### config.mk
export PLATFORM = ihp-sg13g2
export DESIGN_NAME = if_prefetch
export DESIGN_NICKNAME = d
export VERILOG_FILES = /design/src/rtl/if_pkg.sv /design/src/rtl/if_fifo.sv /design/src/rtl/if_prefetch.sv
export SDC_FILE = /design/constraint.sdc
export NUM_CORES = 1
export LEC_CHECK = 0
export ABC_AREA = 0
export CORE_ASPECT_RATIO = 1.25
export CORE_MARGIN = 35
export CORE_UTILIZATION = 56
export CTS_CLUSTER_DIAMETER = 40
export DETAILED_ROUTE_END_ITERATION = 6
export DONT_BUFFER_PORTS = 1
export PLACE_DENSITY = 0.78
export SETUP_SLACK_MARGIN = 0.2
export SLEW_MARGIN = 20
export SYNTH_ARGS = -nofsm -noshare
export SYNTH_HDL_FRONTEND = slang
export SYNTH_SLANG_ARGS = --single-unit
### constraint.sdc
create_clock -name clk -period 1.77 [get_ports clk]
set_input_delay 0.531 -clock clk [delete_from_list [all_inputs] [get_ports clk]]
set_output_delay 0.531 -clock clk [all_outputs]
set_load 0.03 [all_outputs]
### src/rtl/if_pkg.sv
// Shared definitions for the instruction-fetch front end.
//   XLEN          - default instruction / PC width
//   NOP_INSTR     - instruction presented when no fetch is available (ADDI x0,x0,0)
//   fetch_entry_t - {pc, instr} pair as held in the prefetch queue
package if_pkg;

  localparam int unsigned XLEN = 32;
  localparam logic [XLEN-1:0] NOP_INSTR = 32'h0000_0013;

  typedef struct packed {
    logic [XLEN-1:0] pc;
    logic [XLEN-1:0] instr;
  } fetch_entry_t;

endpackage

### src/rtl/if_fifo.sv
// Synchronous FIFO with single-cycle clear, used for the fetch tag queue and
// the {pc, instr} prefetch queue.
//   clk, rst   - clock, synchronous active-high reset
//   clr        - empties the FIFO this cycle; push/pop in the same cycle are ignored
//   push       - write push_data (must not be asserted while full)
//   pop        - drop the head entry; ignored when empty
//   head_data  - current head entry (valid when count != 0)
//   count      - number of stored entries, 0..DEPTH
// DEPTH must be a power of two so the pointers wrap naturally.
module if_fifo #(
  parameter int unsigned WIDTH = 64,
  parameter int unsigned DEPTH = 4,
  localparam int unsigned CW   = $clog2(DEPTH + 1),
  localparam int unsigned PW   = $clog2(DEPTH)
) (
  input  logic             clk,
  input  logic             rst,
  input  logic             clr,
  input  logic             push,
  input  logic [WIDTH-1:0] push_data,
  input  logic             pop,
  output logic [WIDTH-1:0] head_data,
  output logic [CW-1:0]    count
);

  logic [WIDTH-1:0] mem_q [DEPTH];
  logic [PW-1:0]    wr_ptr_q, wr_ptr_d;
  logic [PW-1:0]    rd_ptr_q, rd_ptr_d;
  logic [CW-1:0]    count_q, count_d;
  logic             do_push, do_pop, full;

  always_comb begin
    full     = (count_q == CW'(DEPTH));
    do_push  = push && !clr;
    do_pop   = pop && !clr && (count_q != '0);
    wr_ptr_d = wr_ptr_q;
    rd_ptr_d = rd_ptr_q;
    count_d  = count_q;
    if (clr) begin
      wr_ptr_d = '0;
      rd_ptr_d = '0;
      count_d  = '0;
    end else begin
      if (do_push) wr_ptr_d = wr_ptr_q + 1'b1;
      if (do_pop)  rd_ptr_d = rd_ptr_q + 1'b1;
      case ({do_push, do_pop})
        2'b10:   count_d = count_q + 1'b1;
        2'b01:   count_d = count_q - 1'b1;
        default: count_d = count_q;
      endcase
    end
  end

  always_ff @(posedge clk) begin
    if (rst) begin
      wr_ptr_q <= '0;
      rd_ptr_q <= '0;
      count_q  <= '0;
    end else begin
      wr_ptr_q <= wr_ptr_d;
      rd_ptr_q <= rd_ptr_d;
      count_q  <= count_d;
    end
  end

  always_ff @(posedge clk) begin
    if (!rst && do_push) begin
      mem_q[wr_ptr_q] <= push_data;
    end
    if (!rst) begin
      assert (!(do_push && full));
    end
  end

  assign head_data = mem_q[rd_ptr_q];
  assign count     = count_q;

endmodule

### src/rtl/if_prefetch.sv
// Instruction-fetch front end: PC generator, decoupled request/response
// instruction-memory port and a DEPTH-entry prefetch queue feeding ID.
//   clk, rst                         - clock, synchronous active-high reset
//   redirect_valid, redirect_pc      - flush and restart fetch at redirect_pc
//   imem_req_valid/ready/addr        - fetch request channel (word aligned)
//   imem_rsp_valid/data              - in-order response channel, one per request
//   out_valid/ready, out_instr/pc    - instruction stream towards ID
// Build option: define IF_PREFETCH_BYPASS_EN to let a response arriving at an
// empty queue reach the outputs in the same cycle.
module if_prefetch #(
  parameter int unsigned           XLEN      = if_pkg::XLEN,
  parameter int unsigned           DEPTH     = 4,
  parameter logic [XLEN-1:0]       RESET_PC  = '0,
  parameter logic [XLEN-1:0]       NOP_INSTR = if_pkg::NOP_INSTR
) (
  input  logic            clk,
  input  logic            rst,
  input  logic            redirect_valid,
  input  logic [XLEN-1:0] redirect_pc,
  output logic            imem_req_valid,
  input  logic            imem_req_ready,
  output logic [XLEN-1:0] imem_req_addr,
  input  logic            imem_rsp_valid,
  input  logic [XLEN-1:0] imem_rsp_data,
  output logic            out_valid,
  input  logic            out_ready,
  output logic [XLEN-1:0] out_instr,
  output logic [XLEN-1:0] out_pc
);

  localparam int unsigned     CW         = $clog2(DEPTH + 1);
  localparam int unsigned     EW         = 2 * XLEN;
  localparam logic [XLEN-1:0] RESET_PC_A = RESET_PC & ~XLEN'(3);

  logic [XLEN-1:0] fetch_pc_q, fetch_pc_d;
  logic [CW-1:0]   inflight_q, inflight_d;
  logic [CW-1:0]   drop_q, drop_d;

  logic [CW-1:0]   data_count, tag_count;
  logic [EW-1:0]   data_head;
  logic [XLEN-1:0] tag_head;
  logic [CW:0]     occupancy;
  logic            req_fire, rsp_live, bypass, data_push, data_pop;
  logic            unused_tag_count;

  assign unused_tag_count = ^tag_count;

  // Credit covers both buffered and in-flight fetches, so every response
  // is guaranteed a free queue slot.
  always_comb begin
    occupancy      = {1'b0, data_count} + {1'b0, inflight_q};
    imem_req_valid = !rst && !redirect_valid && (occupancy < (CW+1)'(DEPTH));
    imem_req_addr  = fetch_pc_q;
    req_fire       = imem_req_valid && imem_req_ready;
    // Responses owed to pre-redirect requests are counted down in drop_q.
    rsp_live       = imem_rsp_valid && (drop_q == '0) && !redirect_valid;
`ifdef IF_PREFETCH_BYPASS_EN
    bypass         = rsp_live && (data_count == '0);
`else
    bypass         = 1'b0;
`endif
    out_valid      = (data_count != '0) || bypass;
    data_push      = rsp_live && !(bypass && out_ready);
    data_pop       = (data_count != '0) && out_ready && !redirect_valid;
    out_instr      = NOP_INSTR;
    out_pc         = '0;
    if (bypass) begin
      out_instr = imem_rsp_data;
      out_pc    = tag_head;
    end else if (out_valid) begin
      out_instr = data_head[XLEN-1:0];
      out_pc    = data_head[EW-1:XLEN];
    end
  end

  always_comb begin
    fetch_pc_d = fetch_pc_q;
    inflight_d = inflight_q + CW'(req_fire) - CW'(imem_rsp_valid);
    drop_d     = drop_q;
    if (redirect_valid) begin
      fetch_pc_d = redirect_pc & ~XLEN'(3);
      drop_d     = inflight_q - CW'(imem_rsp_valid);
    end else begin
      if (req_fire) fetch_pc_d = fetch_pc_q + XLEN'(4);
      if (imem_rsp_valid && (drop_q != '0)) drop_d = drop_q - 1'b1;
    end
  end

  always_ff @(posedge clk) begin
    if (rst) begin
      fetch_pc_q <= RESET_PC_A;
      inflight_q <= '0;
      drop_q     <= '0;
    end else begin
      fetch_pc_q <= fetch_pc_d;
      inflight_q <= inflight_d;
      drop_q     <= drop_d;
    end
  end

  if_fifo #(.WIDTH(XLEN), .DEPTH(DEPTH)) u_tag_fifo (
    .clk       (clk),
    .rst       (rst),
    .clr       (redirect_valid),
    .push      (req_fire),
    .push_data (fetch_pc_q),
    .pop       (rsp_live),
    .head_data (tag_head),
    .count     (tag_count)
  );

  if_fifo #(.WIDTH(EW), .DEPTH(DEPTH)) u_data_fifo (
    .clk       (clk),
    .rst       (rst),
    .clr       (redirect_valid),
    .push      (data_push),
    .push_data ({tag_head, imem_rsp_data}),
    .pop       (data_pop),
    .head_data (data_head),
    .count     (data_count)
  );

endmodule

; After elaboration in Yosys (flattened, before gate mapping)
; Memory sizes are Yosys's and may differ from the RTL's. A register that Yosys moved wholly into a read port is not among the register bits.
; Index checks and enable logic that the tools add are counted.
[word_totals]
register_bits = 52
mem_bits_rw = 384
inputBits = 70
out_inout_bits = 98
word_cells = 73
n_memories = 2
[classes]
n_addsub = 14
order_cmp = 1
eq_ne = 4
mux = 16
reduce_logical = 26
[memory_table]
columns = memory, words, word_bits, rd, rd_ports_with_merged_regs, wr, line
row1 = u_data_fifo.mem_q, 4, 64, 1, 1, 1, if_fifo.sv:26  ; logic [WIDTH-1:0] mem_q [DEPTH];
row2 = u_tag_fifo.mem_q, 4, 32, 1, 1, 1, if_fifo.sv:26
[op_table]
columns = cell, n
row1 = $mux W32, 4
row2 = $add A32 B3 Y32 const B, 1
row3 = $logic_and A1 B1 Y1, 15
row4 = $pmux W3 S2, 2
row5 = $reduce_bool A3 Y1, 3
row6 = $sub A3 B1 Y3 const B, 3
row7 = $add A2 B1 Y2 const B, 4
row8 = $mux W2, 4
row9 = $reduce_bool A2 Y1, 4
row10 = $add A3 B1 Y3 const B, 2
row11 = $mux W3, 2
row12 = $sub A3 B1 Y3, 2
row13 = $add A3 B3 Y4, 1
row14 = $eq A2 B1 Y1 const B, 2
row15 = $eq A2 B2 Y1 const B, 2
row16 = $lt A4 B3 Y1 const B, 1
row17 = $mux W1, 4
row18 = $add A3 B1 Y3, 1
row19 = $logic_not A3 Y1, 1
row20 = $logic_not A1 Y1, 2
row21 = $reduce_or A2 Y1, 1

; Longest topological paths before layout
; Gate-level depths: netlist (run 1).
[depth]
depth_word = 8
ltp_mapped = 12
ltp_nobuf = 6

; By module
; From an unflattened synthesis (run 1), not the netlist that was laid out.
[hier_totals]
hier_cells = 1402
hier_area_um2 = 37564.8
[by_module_without_submodules]
columns = mod, n_inst, cells_per_inst, area_each_um2, seq_area_each_um2
row1 = if_fifo at u_data_fifo, 1, 666, 21404.5, 12982.0
row2 = if_fifo at u_tag_fifo, 1, 359, 10971.7, 6711.5
row3 = if_prefetch, 1, 377, 5188.7, 1763.6

; Worst setup path after synthesis (run 1)
; Ideal clock, no wire load.
[synth_timing]
kind = input -> register
from = in rst
to = mem u_tag_fifo.mem_q[1][2] in the netlist's numbering
setup_ns = 0.123
t_arrival_ns = 1.682
required_ns = 1.647
setup_slack_ns = -0.035
stages = 12
n_path_buf = 6
cell_sequence = buf_8 or2_1 buf_4 or4_1 buf_4 nor2_2 buf_8 nand2_2 nor2_2 buf_8 buf_8 mux2_2
[synth_between]
elab_chain_cells = 8
[synth_lines]
columns = item, line
row1 = "start, declared", if_prefetch.sv:17  ; input logic rst,
row2 = $logic_not A1 Y1 *, "if_fifo.sv:67, if_prefetch.sv:52"
row3 = $logic_and A1 B1 Y1 (2 in series), if_prefetch.sv:52  ; imem_req_valid = !rst && !redirect_valid && (occupancy < (CW+1)'(DEPTH));
row4 = $logic_and A1 B1 Y1, if_prefetch.sv:54  ; req_fire = imem_req_valid && imem_req_ready;
row5 = $logic_and A1 B1 Y1, if_fifo.sv:34  ; do_push = push && !clr;
row6 = $logic_and A1 B1 Y1 *, if_fifo.sv:67  ; if (!rst && do_push) begin
row7 = $mux W1 *, if_fifo.sv:67
row8 = $mux W1 (not written as such) *, if_fifo.sv:68  ; mem_q[wr_ptr_q] <= push_data;
row9 = "end, declared", if_fifo.sv:26
; Mark *: on every way between the ends. The rest lies on a longest branch, timed or not.

; Worst setup path after layout (run 1)
[layout_timing]
from = reg u_data_fifo.count_q[2] (netlist: u_data_fifo.count[2])
to = out out_instr[21]
[layout_between]
elab_chain_cells = 2
[layout_lines]
columns = item, line
row1 = "start, declared", if_fifo.sv:29  ; logic [CW-1:0] count_q, count_d;
row2 = "start signal, assigned", if_fifo.sv:62  ; count_q <= count_d;
row3 = $reduce_bool A3 Y1, if_prefetch.sv:62  ; out_valid = (data_count != '0) || bypass;
row4 = $mux W32, if_prefetch.sv:70  ; end else if (out_valid) begin
row5 = "end, declared", if_prefetch.sv:27  ; output logic [XLEN-1:0] out_instr,
; Every way passes these cells.

==> results of run 1 <==
area by class of cell:
type,instances,area [um^2]
sequential,422,20700
fill,2343,17200
multi-input combinational,811,13800
clock buffer,115,4930
timing repair buffer,228,3690
tie,426,3090
clock inverter,29,229
inverter,14,88.9
report_power, final:
part / internal [uW] / switching [uW]
registers: 14200 / 351
clock network: 8970 / 3590
logic: 1280 / 928
total: 24400 / 4870
synth_stat cells (2+ instances only):
cell type | n | area share (%)
nor4_2 | 4 | 0.24
xor2_1 | 11 | 0.44
nand4_1 | 11 | 0.33
dfrbpq_1 | 422 | 57
mux2_1 | 373 | 19
buf_8 | 33 | 2.1
a22oi_1 | 10 | 0.30
nor3_1 | 15 | 0.37
and2_1 | 70 | 1.7
mux4_1 | 92 | 9.6
buf_4 | 28 | 1.1
nand3_1 | 8 | 0.20
nand3b_1 | 3 | 0.10
buf_16 | 3 | 0.37
buf_1 | 67 | 1.3
or2_1 | 8 | 0.20
and3_1 | 5 | 0.17
xnor2_1 | 12 | 0.48
or4_1 | 2 | 0.080
nor2_2 | 5 | 0.15
buf_2 | 22 | 0.55
a21o_1 | 2 | 0.070
nor2_1 | 41 | 0.82
o21ai_1 | 10 | 0.25
a21oi_1 | 45 | 1.1
inv_1 | 13 | 0.19
nand2_1 | 39 | 0.78
nor4_1 | 7 | 0.21
a221oi_1 | 9 | 0.36
mux2_2 | 2 | 0.11
or3_1 | 2 | 0.070
and4_1 | 6 | 0.24
nand2b_1 | 6 | 0.15
nor2b_1 | 9 | 0.22
final timing paths:
| check | from | to | cells after the start |
|---|---|---|---|
| max | u_data_fifo.count[2]$_SDFFE_PP0P_ | out_instr[21] | 8 |
| min | rst | imem_req_addr[6]$_SDFFE_PP0P_ | 1 |
| max reg2reg | u_data_fifo.count[1]$_SDFFE_PP0P_ | imem_req_addr[22]$_SDFFE_PP0P_ | 10 |
| min reg2reg | u_data_fifo.mem_q[2][56]$_DFFE_PP_ | u_data_fifo.mem_q[2][56]$_DFFE_PP_ | 1 |
flip-flops by register name, summed over array words and instances (netlist names), 3 cells and up, named ones only:
name,count
u_tag_fifo.count,3
u_tag_fifo.mem_q,120
u_data_fifo.count,3
inflight_q,3
u_data_fifo.mem_q,248
imem_req_addr,30
drop_q,3
cell families (layout without fill, tap and decap cells):
logic type	Yosys count	count (layout)	synth area share, %
buffers and inverters	168	386	5.76
AO/OA/AOI/OAI	77	77	2.13
XOR/XNOR	23	23	0.915
multiplexers	467	467	28.3
AND/OR/NAND/NOR	244	244	6.18
other	2	426	0.0398
flip-flops	422	422	56.7
timing repair:
action	4_1_cts	5_1_grt
gates cloned	0	0
pin swaps	34	24
resized for setup	130	46
setup buffers	22	30
setup endpoints to repair	68	177
per-layer routing:
layer / part of all wire [%] / vias up
Metal5: 0 / -
Metal4: 1.0 / 0
Metal3: 45 / 146
Metal2: 54 / 5448
Metal1: - / 6284
critical path: stages (launching register included):
cell and delay (ns):
dfrbpq_2 0.18, nor3_2 0.13, buf_8 0.12, inv_8 0.04, buf_16 0.07, buf_16 0.07, buf_16 0.07, buf_16 0.07
and2_2 0.13
stage by stage:
stage	cells	total power [uW]	instance area, um^2	setup WS (ns)
final	2045	29300	46600	0.0310
after floorplan	1827	16200	39700	-0.0179
after global routing	2045	30000	46600	-0.0770
after global placement	1849	16500	39700	-0.206
after detailed placement	1849	16600	39700	-0.213
after CTS	2015	29300	45900	-0.0205
placed cells by master, fill, tap and decap left out, types with 9 or more instances in the layout:
master | Yosys | layout
buf_8 | 33 | 64
nand4_1 | 11 | 11
a21oi_1 | 45 | 42
mux4_1 | 92 | 92
xor2_1 | 11 | 11
nand2_1 | 39 | 37
buf_1 | 67 | 97
nor2_1 | 41 | 41
buf_4 | 28 | 20
o21ai_1 | 10 | 10
and2_1 | 70 | 10
dfrbpq_1 | 422 | 417
a22oi_1 | 10 | 10
buf_16 | 3 | 128
buf_2 | 22 | 34
inv_2 | 1 | 15
inv_1 | 13 | 19
a221oi_1 | 9 | 9
nor3_1 | 15 | 13
and2_2 | 0 | 60
tiehi | 1 | 422
xnor2_1 | 12 | 12
mux2_1 | 373 | 373
==> results.ini, run 1 <==
[critical_path]
crit_required_ns=1.24
cp.arrival_ns=1.21
r2r_slack_ns=0.24
crit_path_end_kind=output port
cp_max_fo=8
start_kind=register
worstSetupPathType=register to output port

[global_routing]
busiest_layer=Metal2
grtUsagemetal3_pct=13.1
antenna_found_initial=0
grt_pass1_wl_um=98100
grt_pass1_vias=12806
gr-total-overflow=0
grt_use_metal4_pct=0
track_usage_pct=7.87
grt_util_metal2_pct=18.9
grt_max_degree=48

[floorplanning]
dieHeight_um=355
core_area_um2=63800
die_w_um=298
dieArea_um2=106000
tap-cell-count=0
io_pins=168
num_rows=74
initial_utilization_pct=57.2

[route]
wl_metal4_um=659
first_iter_violations=524
vias_per_cell=5.81
wl_per_cell_um=32.3
drc=0
antenna_left=0
wl_metal2_um=35500
routed_wirelength_um=66000
vias=11878
wl_metal3_um=29900
first_pass_iters=4

[timing]
hold_viol=0
holdWs_ns=0.275
drv_fanout=1
rsz0062_at_grt=true
finalMaxSlewViolations=0
tightest_slew_ns=0.371
final.period_utilization_pct=98.3
fin_skew_ns=0.0123
setup_viol=0
setup_tns_ns=0
min_period_ns=1.74
max_freq_ghz=0.575
maxSlewHeadroom_pct=85.2

[placed_design]
port_buffers=0
hpwl_um=47300
place.gp.congestion=0.533

[synthesis]
synth_area_um2=36500
synth_flop_cell=dfrbpq_1
syn_inst=1403
syn_area_per_cell_um2=26.0
ys_seq_area_share_pct=56.7
ys_warn_count=1
synth.distinct_cells=42
ys_ff_latch=422

[power]
ir_worst_vdd_mv=34.7
power_density_nw_per_um2=629
leakage_uw=1.53

[clock_network]
clk_pin_slew_worst_paths_ns=0.02
root_buffer=buf_16
cts_max_level=4
postCtsHoldBufs=0
clock_sinks=422
cts_tree=built
ctsLongestPathBuffers=3
insertion_delay_ns=0.32
cts_buffers=90

[finish]
fin_util_pct=73.0
drive_gt1_share_pct=17.8
syn2layout_area_growth_pct=27.7
antennaDiodeCount=0
fin_nets=2063

[flow_run]
max-cap-violations=0

[status]
status=complete, but fails checks
violations=fanout limit

[min_path]
hold_class=primary input to register

No activity file was read; power rests on OpenSTA's default activity.
==> run 2: changes to the inputs <==
- PLACE_DENSITY: 0.78 -> 0.79
==> run 2 against run 1 <==
Against the previous run: the run still ends with fanout limit unresolved; critical path depth decreased by 4; critical endpoint is now out_instr[1]; clock skew shrank 0.0048 ns; power fell by 0.88%; worst setup slack improved by 0.016 ns; global-route usage rose by 0.058 points.
==> results.ini, run 2 (same netlist as run 1, synthesis figures left out) <==
[timing]
drv_fanout=1  ; unchanged
setup_viol=0  ; unchanged
max_freq_ghz=0.580  ; was 0.575 GHz
fin_skew_ns=0.00746  ; was 0.0123 ns
tightest_slew_ns=0.328  ; was 0.371 ns
hold_viol=0  ; unchanged
maxSlewHeadroom_pct=86.9  ; was 85.2%
final.period_utilization_pct=97.4  ; was 98.3%
min_period_ns=1.72  ; was 1.74 ns
rsz0062_at_grt=true  ; unchanged
holdWs_ns=0.271  ; was 0.275 ns
finalMaxSlewViolations=0  ; unchanged

[clock_network]
clock_sinks=422  ; unchanged
cts_buffers=90  ; unchanged
cts_max_level=4  ; unchanged
clk_pin_slew_worst_paths_ns=0.02  ; about the same
insertion_delay_ns=0.32  ; about the same
cts_tree=built  ; unchanged
ctsLongestPathBuffers=3  ; unchanged
root_buffer=buf_16  ; unchanged

[route]
drc=0  ; unchanged
wl_per_cell_um=32.5  ; was 32.3 um
wl_metal3_um=29400  ; was 29900 um
first_iter_violations=529  ; was 524
antenna_left=0  ; unchanged
wl_metal2_um=35400  ; was 35500 um
vias=11809  ; was 11878
wl_metal4_um=1040  ; was 659 um
vias_per_cell=5.84  ; was 5.81
top_layer_used=Metal5  ; was Metal4
first_pass_iters=5  ; was 4
routed_wirelength_um=65800  ; was 66000 um

[global_routing]
grt_pass1_vias=12861  ; was 12806
antenna_found_initial=0  ; unchanged
gr-total-overflow=0  ; unchanged
grt_max_degree=48  ; unchanged
track_usage_pct=7.93  ; was 7.87%
grt_pass1_wl_um=98500  ; was 98100 um

[finish]
top_register=u_data_fifo.mem_q  ; unchanged
fin_cells=2023  ; was 2045
antennaDiodeCount=0  ; unchanged
final_common_cell=tiehi  ; unchanged
nFillCells=2417  ; was 2343
syn2layout_area_growth_pct=25.7  ; was 27.7%
drive_gt1_share_pct=16.7  ; was 17.8%
final_cell_mix=tiehi, dfrbpq_1, mux2_1  ; unchanged
fin_nets=2037  ; was 2063
largest_reg_flops=248  ; unchanged

[floorplanning]
die_w_um=298  ; unchanged
dieArea_um2=106000  ; unchanged
num_rows=74  ; unchanged
core_area_um2=63800  ; unchanged
initial_utilization_pct=57.2  ; unchanged
io_pins=168  ; unchanged
dieHeight_um=355  ; unchanged
tap-cell-count=0  ; unchanged

[critical_path]
crit_path_end_kind=output port  ; unchanged
cp_cell_sequence=buf_8 -> buf_4 -> mux4_1 -> or2_2  ; was nor3_2 -> buf_8 -> inv_8 -> buf_16 -> buf_16 -> buf_16 -> buf_16 -> and2_2
reg2regPathDepth=7  ; was 10
r2r_slack_ns=0.26  ; was 0.24 ns
cp.depth=4  ; was 8
cp.arrival_ns=1.19  ; was 1.21 ns
reg2reg_from=imem_req_addr[5]$_SDFFE_PP0P_  ; was u_data_fifo.count[1]$_SDFFE_PP0P_
cp_max_fo=8  ; unchanged
worstSetupPathType=register to output port  ; unchanged
reg2reg_to=imem_req_addr[24]$_SDFFE_PP0P_  ; was imem_req_addr[22]$_SDFFE_PP0P_
critPathSlowestCell=mux4_1  ; was dfrbpq_2
critPathMaxStageDelay_ns=0.24  ; was 0.18 ns
crit_family=buffers and inverters  ; unchanged
crit_required_ns=1.24  ; about the same
start_kind=register  ; unchanged
crit_buf_inv=2  ; was 6

[flow_run]
max-cap-violations=0  ; unchanged

[status]
status=complete, but fails checks  ; unchanged
violations=fanout limit  ; unchanged

[placed_design]
port_buffers=0  ; unchanged
placedCellCount=1850  ; was 1849
hpwl_um=47400  ; was 47300 um
place.gp.congestion=0.533  ; about the same

[power]
leakage_uw=1.55  ; was 1.53 uW
power_density_nw_per_um2=634  ; was 629 nW/um^2
ir_worst_vdd_mv=6.16  ; was 34.7 mV

[min_path]
hold_path_depth=1  ; unchanged
hold_class=primary input to register  ; unchanged
hold_end=imem_req_addr[8]$_SDFFE_PP0P_  ; was imem_req_addr[6]$_SDFFE_PP0P_
worstHoldStart=rst  ; unchanged

-- run 2: timing repair --
item | 4_1_cts | 5_1_grt
hold buffers | 0 | 0
setup buffers | 15 | 10
gates resized for setup | 140 | 17
endpoints found under the hold margin | 0 | 0
pin swaps | 54 | 21
setup endpoints to repair | 64 | 121
cloned | 0 | 0
-- run 2: layout make-up --
| cell class | instances | area [um^2] | share of cell area (%) |
|---|---|---|---|
| multi-input combinational | 811 | 13800 | 30.2 |
| sequential | 422 | 20700 | 45.1 |
| inverter | 14 | 88.9 | 0.194 |
| clock buffer | 113 | 4820 | 10.5 |
| clock inverter | 35 | 281 | 0.614 |
| timing repair buffer | 202 | 3040 | 6.64 |
| tie | 426 | 3090 | 6.75 |
-- run 2: layer usage --
| metal | global-route usage, % | up-vias |
|---|---|---|
| Metal5 | 0 | - |
| Metal4 | 0.0395 | 2 |
| Metal3 | 12.9 | 181 |
| Metal2 | 19.4 | 5376 |
| Metal1 | - | 6250 |
-- run 2: how the worst max path moves through the flow --
stage                     slack, ns                               end                              start
after floorplan               -0.02  u_tag_fifo.mem_q[1][2]$_DFFE_PP_                                rst
after global placement        -0.04                        out_pc[14]  u_data_fifo.count[1]$_SDFFE_PP0P_
after detailed placement      -0.07                     out_instr[22]  u_data_fifo.count[1]$_SDFFE_PP0P_
after CTS                     -0.01                        out_pc[20]                           register
after global routing          -0.05                        out_pc[23]                           register
final                          0.05                      out_instr[1]                           register
-- run 2: metrics by stage --
stage / total power, uW / util, % / setup TNS (ns) / instance area, um^2 / setup slack, ns
after global routing: 29700 / 71.9 / -0.605 / 45800 / -0.0459
after global placement: 16500 / 62.1 / -0.306 / 39600 / -0.0359
after CTS: 29100 / 71.5 / -0.0228 / 45600 / -0.00987
after detailed placement: 16600 / 62.1 / -0.679 / 39600 / -0.0652
after floorplan: 16200 / - / -0.231 / 39700 / -0.0179
final: 29000 / 71.9 / 0 / 45800 / 0.0469
-- run 2: report_power, final --
part | switching (uW) | total, uW | internal (uW)
registers | 348 | 14500 | 14200
clock network | 3580 | 12400 | 8800
logic | 917 | 2140 | 1230
total | 4840 | 29000 | 24200
